--- config.mk ---
export PLATFORM = asap7
export DESIGN_NAME = stream_stats_monitor
export DESIGN_NICKNAME = d
export VERILOG_FILES = /design/src/rtl/stream_stats_monitor.sv
export SDC_FILE = /design/constraint.sdc
export NUM_CORES = 2
export LEC_CHECK = 0
export BUFFER_PORTS_ARGS = -buffer_cell BUFx2_ASAP7_75t_R
export CORE_UTILIZATION = 30
export CORNER = BC
export CTS_BUF_LIST = BUFx16f_ASAP7_75t_R
export CTS_CLUSTER_SIZE = 24
export DETAILED_ROUTE_END_ITERATION = 10
export MAX_ROUTING_LAYER = M5
export SLEW_MARGIN = 0
export SYNTH_ARGS = -nofsm -noshare
export SYNTH_HDL_FRONTEND = slang
export SYNTH_SLANG_ARGS = --single-unit
--- constraint.sdc ---
# times in ps, capacitances in fF
create_clock -name clk -period 676 [get_ports clk]
set_input_delay 101.4 -clock clk [delete_from_list [all_inputs] [get_ports clk]]
set_output_delay 101.4 -clock clk [all_outputs]
set_load 5 [all_outputs]
--- src/rtl/stream_stats_monitor.sv ---
// stream_stats_monitor: per-channel statistics and a recent-sample FIFO for a
// tagged sample stream.
//   clk, rst           clock; synchronous active-high reset
//   s_valid/s_ch/s_data/s_err   sample input
//   clear              synchronous clear of stats and FIFO
//   rd_ch/rd_bin       readout select; txn_count..hist_count registered (latency 1)
//   bad_ch_cnt         samples on channels >= NUM_CH (live counter)
//   f_valid/f_data/f_ch/f_ready  show-ahead FIFO of good samples
//   f_drops            entries overwritten while full (live counter)

// Per-channel statistics.
module stream_stats_ch #(
  parameter int DATA_W        = 8,
  parameter int HIST_BINS     = 16,
  parameter int HIST_W        = 16,
  parameter int CNT_W         = 32,
  parameter int SUM_W         = 32,
  parameter int MIN_SKIP_ZERO = 1
) (
  input  logic                              clk,
  input  logic                              clr,
  input  logic                              upd,
  input  logic                              err,
  input  logic [DATA_W-1:0]                 data,
  output logic [CNT_W-1:0]                  txn,
  output logic [CNT_W-1:0]                  errc,
  output logic [SUM_W-1:0]                  sum,
  output logic [DATA_W-1:0]                 maxv,
  output logic [DATA_W-1:0]                 minv,
  output logic [HIST_BINS-1:0][HIST_W-1:0]  hist
);
  localparam int BIN_W = $clog2(HIST_BINS);
  // One extra bit catches the carry for sum saturation.
  localparam int AW = ((SUM_W > DATA_W) ? SUM_W : DATA_W) + 1;

  logic [AW-1:0]    sum_nx;
  logic [BIN_W-1:0] bin;
  assign sum_nx = AW'(sum) + AW'(data);
  assign bin    = data[BIN_W-1:0];

  always_ff @(posedge clk) begin
    if (clr) begin
      txn  <= '0;
      errc <= '0;
      sum  <= '0;
      maxv <= '0;
      minv <= '1;
      hist <= '0;
    end else if (upd) begin
      if (~&txn) txn <= txn + 1'b1;
      if (err) begin
        if (~&errc) errc <= errc + 1'b1;
      end else begin
        sum <= (sum_nx > AW'({SUM_W{1'b1}})) ? '1 : sum_nx[SUM_W-1:0];
        if (data > maxv) maxv <= data;
        if (data < minv && !(MIN_SKIP_ZERO != 0 && data == '0)) minv <= data;
        if (~&hist[bin]) hist[bin] <= hist[bin] + 1'b1;
      end
    end
  end
endmodule

module stream_stats_monitor #(
  parameter int DATA_W        = 8,
  parameter int NUM_CH        = 4,
  parameter int HIST_BINS     = 16,
  parameter int HIST_W        = 16,
  parameter int CNT_W         = 32,
  parameter int SUM_W         = 32,
  parameter int FIFO_DEPTH    = 8,
  parameter int MIN_SKIP_ZERO = 1,
  localparam int CH_W  = (NUM_CH > 1) ? $clog2(NUM_CH) : 1,
  localparam int BIN_W = $clog2(HIST_BINS)
) (
  input  logic              clk,
  input  logic              rst,
  input  logic              s_valid,
  input  logic [CH_W-1:0]   s_ch,
  input  logic [DATA_W-1:0] s_data,
  input  logic              s_err,
  input  logic              clear,
  input  logic [CH_W-1:0]   rd_ch,
  input  logic [BIN_W-1:0]  rd_bin,
  output logic [CNT_W-1:0]  txn_count,
  output logic [CNT_W-1:0]  err_count,
  output logic [SUM_W-1:0]  data_sum,
  output logic [DATA_W-1:0] max_val,
  output logic [DATA_W-1:0] min_val,
  output logic [HIST_W-1:0] hist_count,
  output logic [CNT_W-1:0]  bad_ch_cnt,
  output logic              f_valid,
  output logic [DATA_W-1:0] f_data,
  output logic [CH_W-1:0]   f_ch,
  input  logic              f_ready,
  output logic [CNT_W-1:0]  f_drops
);
  localparam int PTR_W = $clog2(FIFO_DEPTH);

  typedef struct packed {
    logic [CH_W-1:0]   ch;
    logic [DATA_W-1:0] data;
  } fent_t;

  typedef enum logic [1:0] {F_EMPTY, F_PARTIAL, F_FULL} fst_t;

  logic clr_all, ch_ok, acc, push, pop;
  assign clr_all = rst | clear;
  assign ch_ok   = 32'(s_ch) < NUM_CH;
  // Clear/reset wins over a same-cycle sample.
  assign acc     = s_valid & ch_ok & ~clr_all;
  assign push    = acc & ~s_err;
  assign pop     = f_valid & f_ready;

  logic [NUM_CH-1:0][CNT_W-1:0]                 txn_a, err_a;
  logic [NUM_CH-1:0][SUM_W-1:0]                 sum_a;
  logic [NUM_CH-1:0][DATA_W-1:0]                max_a, min_a;
  logic [NUM_CH-1:0][HIST_BINS-1:0][HIST_W-1:0] hist_a;

  for (genvar g = 0; g < NUM_CH; g++) begin : g_ch
    stream_stats_ch #(
      .DATA_W(DATA_W), .HIST_BINS(HIST_BINS), .HIST_W(HIST_W),
      .CNT_W(CNT_W), .SUM_W(SUM_W), .MIN_SKIP_ZERO(MIN_SKIP_ZERO)
    ) u_ch (
      .clk (clk),
      .clr (clr_all),
      .upd (acc && 32'(s_ch) == g),
      .err (s_err),
      .data(s_data),
      .txn (txn_a[g]),
      .errc(err_a[g]),
      .sum (sum_a[g]),
      .maxv(max_a[g]),
      .minv(min_a[g]),
      .hist(hist_a[g])
    );
  end

  // Readout captures the pre-update state at the edge; an out-of-range
  // rd_ch reads back as the cleared state.
  always_ff @(posedge clk) begin
    if (clr_all || !(32'(rd_ch) < NUM_CH)) begin
      txn_count  <= '0;
      err_count  <= '0;
      data_sum   <= '0;
      max_val    <= '0;
      min_val    <= '1;
      hist_count <= '0;
    end else begin
      txn_count  <= txn_a[rd_ch];
      err_count  <= err_a[rd_ch];
      data_sum   <= sum_a[rd_ch];
      max_val    <= max_a[rd_ch];
      min_val    <= min_a[rd_ch];
      hist_count <= hist_a[rd_ch][rd_bin];
    end
  end

  always_ff @(posedge clk) begin
    if (clr_all)                          bad_ch_cnt <= '0;
    else if (s_valid && !ch_ok && ~&bad_ch_cnt) bad_ch_cnt <= bad_ch_cnt + 1'b1;
  end

  // Recent-sample FIFO, overwrite-oldest when full.
  fent_t            mem [FIFO_DEPTH];
  logic [PTR_W-1:0] head, tail;
  logic [PTR_W:0]   cnt, cnt_nx;
  fst_t             fst;
  logic             head_inc, drop;

  always_comb begin
    cnt_nx   = cnt;
    head_inc = pop;
    drop     = 1'b0;
    if (push && !pop) begin
      if (fst == F_FULL) begin
        drop     = 1'b1;
        head_inc = 1'b1;
      end else begin
        cnt_nx = cnt + 1'b1;
      end
    end else if (!push && pop) begin
      cnt_nx = cnt - 1'b1;
    end
  end

  always_ff @(posedge clk) begin
    if (clr_all) begin
      head    <= '0;
      tail    <= '0;
      cnt     <= '0;
      fst     <= F_EMPTY;
      f_valid <= 1'b0;
      f_drops <= '0;
    end else begin
      if (push)     tail <= tail + 1'b1;
      if (head_inc) head <= head + 1'b1;
      if (drop && ~&f_drops) f_drops <= f_drops + 1'b1;
      cnt     <= cnt_nx;
      f_valid <= cnt_nx != '0;
      if (cnt_nx == '0)                          fst <= F_EMPTY;
      else if (cnt_nx == (PTR_W+1)'(FIFO_DEPTH)) fst <= F_FULL;
      else                                       fst <= F_PARTIAL;
    end
  end

  always_ff @(posedge clk) begin
    if (push) mem[tail] <= '{ch: s_ch, data: s_data};
  end

  assign f_data = mem[head].data;
  assign f_ch   = mem[head].ch;
endmodule

==> out/summary.txt <==
Status = finished with violations
Failing checks = slew limit
Detailed-placement wirelength estimate = 32200 um
Slowest stage delay, CP = 60 ps
P_leak = 1010 nW
Reg2Reg Depth = 9
Buffer count from post-CTS setup fixing = 0
DRC viols = 0
Crit path capture type = register
Top_reg_cell synth = DFFHQNx1
Slowest cell on crit path = NOR3x2
Vias in the first global route = 92000
1st-pass router iterations = 8
Initial DRC Count = 3698
CTS Root Cell = BUFx16f
Die Wd = 72.3 um
Clock Pin Slew Worst Setup and Hold Paths = 14 ps
Flops & latches, synth = 1728
Seq/Total Area, Yosys = 0.340
First-pass GRT wire length = 62100 um
Worst-Margin Slew = 379 ps
Worst R2R Start = g_ch[0].u_ch.hist[112]
M3 routed WL = 21900 um
Deepest clock path buffer count = 4
Cells after synthesis = 12200
Setup CP Type = in2reg
Gr ovfl total = 0
Hold Crit Depth = 1
Initial core utilization = 0.302
Total global routing track utilization = 0.127
# Max-Cap Violations = 0
Routed Wire Length = 45000 um
Routed len/inst = 3.61 um
WL M4 = 4710 um
Final non-filler cell area = 1490 um^2
Total vias in the final route = 112000
WL M2 = 17000 um
RD Place Congestion = 0.674
Worst-Skew Late Latency = 102 ps
Cts repair resizes = 0
Hold Buf Count CTS = 0
# IOs = 225
Worst VDD drop = 5.09 mV
Largest delay contributor family on the critical path = simple AND/OR/NAND/NOR gates
Worst-path cell chain = BUFx8, BUFx6f, BUFx3, NAND2x1, OA211x2, OA33x2, AND2x2, AND4x1, AND4x2, BUFx3, NOR3x2, OR3x1, OAI21x1
Die extent in y = 72.3 um
H-tree levels = 3
R2R Path End = g_ch[0].u_ch.hist[57]
Crit-path max FO = 72
Rows = 259
Largest net degree at the start of global routing = 143
Core Area = 4910 um^2
Setup crit start kind = input pin
Min-delay worst type = reg2reg
TritonCTS clock tree = built
Die area = 5220 um^2
Yosys warnings = 1
Worst hold start = f_drops[31]
WHS = 38.9 ps
Antenna cells = 0
Nets = 11700
Flop-to-flop setup slack = 234 ps
Final core utilization = 0.304
Syn Area/Cell = 0.121 um^2
Max-slew headroom = -0.184
Worst path buffer plus inverter count = 4
Final ANT Viol Nets = 0
Fmax = 1.73 GHz
Final hold violation count = 0
Setup violators final = 0
Area after DPL = 1450 um^2
Sink Count = 1728
Vias per cell = 9.01
CP required = 753 ps
Worst EP arrival = 656 ps
Post-Syn Area = 1480 um^2
Async set-or-reset flop fraction in the synthesized netlist = 0
Worst Clk Skew = 18.6 ps
IO Port Bufs = 192
TNS Setup = 0 ps
Share of layout cells above drive strength 1 = 0.309
Most used cell, CP = BUFx3
Area delta synth->final = 0.630%
Netlist cell types = 54
Total power = 0.00802 W
Final Max Slew Viols = 132
Num CTS Buffers = 99
Hold Path End = f_drops[31]
RSZ-0062 raised after global routing = false
Crit path time final = 579 ps
Fin crit share = 0.857
Cell Pwr Density = 5380 nW/um^2
==> state kept, by name, indices dropped and copies added, names as in the netlist, named ones only <==
register,count
data_sum,32
min_val,8
f_drops,32
fst,2
f_valid,1
cnt,4
g_ch.u_ch.maxv,32
txn_count,32
g_ch.u_ch.txn,128
g_ch.u_ch.sum,128
head,3
tail,3
g_ch.u_ch.hist,1024
g_ch.u_ch.minv,32
mem,80
max_val,8
g_ch.u_ch.errc,128
hist_count,16
err_count,32
==> how the worst max path moves through the flow <==
stage	slack (ps)	start	depth (start not counted)	endpoint
5_1_grt	123	s_data[1]	13	g_ch[1].u_ch.hist[96]
6_report	97	s_data[1]	13	g_ch[1].u_ch.hist[96]
3_3_place_gp	78	s_data[0]	12	g_ch[1].u_ch.hist[212]
3_5_place_dp	76	s_data[0]	12	g_ch[1].u_ch.hist[210]
2_1_floorplan	163	s_data[0]	19	g_ch[1].u_ch.sum[30]
4_1_cts	179	register	5	f_data[5]
==> layout make-up <==
class | instances | area (um^2)
Tap cell | 779 | 22.7
Fill cell | 22200 | 3420
Inverter | 1301 | 57.1
Tie cell | 32 | 1.40
Sequential cell | 1728 | 504
Clock inverter | 68 | 5.50
Timing Repair Buffer | 370 | 33.4
Multi-Input combinational cell | 8092 | 832
Clock buffer | 109 | 35.0
==> cell families after synthesis <==
logic type                 share of synthesized area
DFF                                            0.340
other                                      0.0000295
adders and majority gates                    0.00454
xor gates and xnor gates                      0.0272
and+or+nand+nor                                0.275
buffers and inverters                         0.0986
AOI/OAI and AO/OA                              0.255
==> synth_stat cells, types with 19 or more instances <==
| cell | n | area share |
|---|---|---|
| NOR3x1 | 33 | 0.0036 |
| OR2x2 | 243 | 0.014 |
| BUFx4f | 27 | 0.0021 |
| OA33x2 | 123 | 0.012 |
| OR4x1 | 117 | 0.0081 |
| AOI21x1 | 96 | 0.0076 |
| AND4x1 | 41 | 0.0028 |
| BUFx12f | 19 | 0.0034 |
| MAJx2 | 45 | 0.0040 |
| BUFx3 | 121 | 0.0071 |
| DFFHQNx1 | 1728 | 0.34 |
| OAI21x1 | 387 | 0.030 |
| AO221x1 | 107 | 0.011 |
| OA211x2 | 1647 | 0.13 |
| NAND3x1 | 20 | 0.0022 |
| AO21x1 | 429 | 0.025 |
| OR5x1 | 43 | 0.0034 |
| INVx1 | 1298 | 0.038 |
| BUFx6f | 27 | 0.0027 |
| OR3x2 | 19 | 0.0013 |
| AND3x1 | 599 | 0.035 |
| NOR3x2 | 33 | 0.0065 |
| AND2x2 | 256 | 0.015 |
| OA21x2 | 416 | 0.029 |
| OR3x1 | 939 | 0.055 |
| BUFx2 | 909 | 0.045 |
| XOR2x2 | 106 | 0.011 |
| NOR2x1 | 140 | 0.0083 |
| AO32x1 | 34 | 0.0027 |
| XNOR2x2 | 143 | 0.015 |
| NAND2x1 | 1985 | 0.12 |
==> worst register-to-register path: stages, from the launching register on <==
cell and delay [ps]:
DFFHQNx1 47, NAND2x1 12, OA211x2 23, OA33x2 22, AND4x1 37, AND4x1 55, AND4x2 65, BUFx6f 30
NOR2x1 116, AO221x1 29
==> where the power goes <==
group          switching, W  total (W)  leakage (nW)  internal [W]
registers         0.0000135    0.00389           280       0.00388
clock network       0.00153    0.00305          38.8       0.00152
logic              0.000657    0.00109           687      0.000428
==> layer usage <==
metal,track usage,vias to the layer above,part of all wire
M1,-,40900,-
M2,0.232,63400,0.38
M3,0.200,7578,0.49
M4,0.0216,542,0.10
M5,0.0191,0,0.031
M6,-,0,0
M7,-,-,0
==> per-stage QoR <==
stage / worst slack (ps) / instances
4_1_cts: 179 / 12500
3_3_place_gp: 78.0 / 12300
6_report: 96.7 / 12500
3_5_place_dp: 75.8 / 12300
2_1_floorplan: 163 / 12300
5_1_grt: 123 / 12500
==> layout by cell type, fill, tap and decap left out, types with 139 or more instances in the layout <==
cell | Yosys | final
AND2x2 | 256 | 256
AND3x1 | 599 | 598
AO21x1 | 429 | 429
BUFx2 | 909 | 188
DFFHQNx1 | 1728 | 1728
INVx1 | 1298 | 1303
NAND2x1 | 1985 | 1982
NOR2x1 | 140 | 139
OA211x2 | 1647 | 1647
OA21x2 | 416 | 416
OAI21x1 | 387 | 387
OR2x2 | 243 | 241
OR3x1 | 939 | 939
XNOR2x2 | 143 | 143
Power figures use the tool's default switching activity.
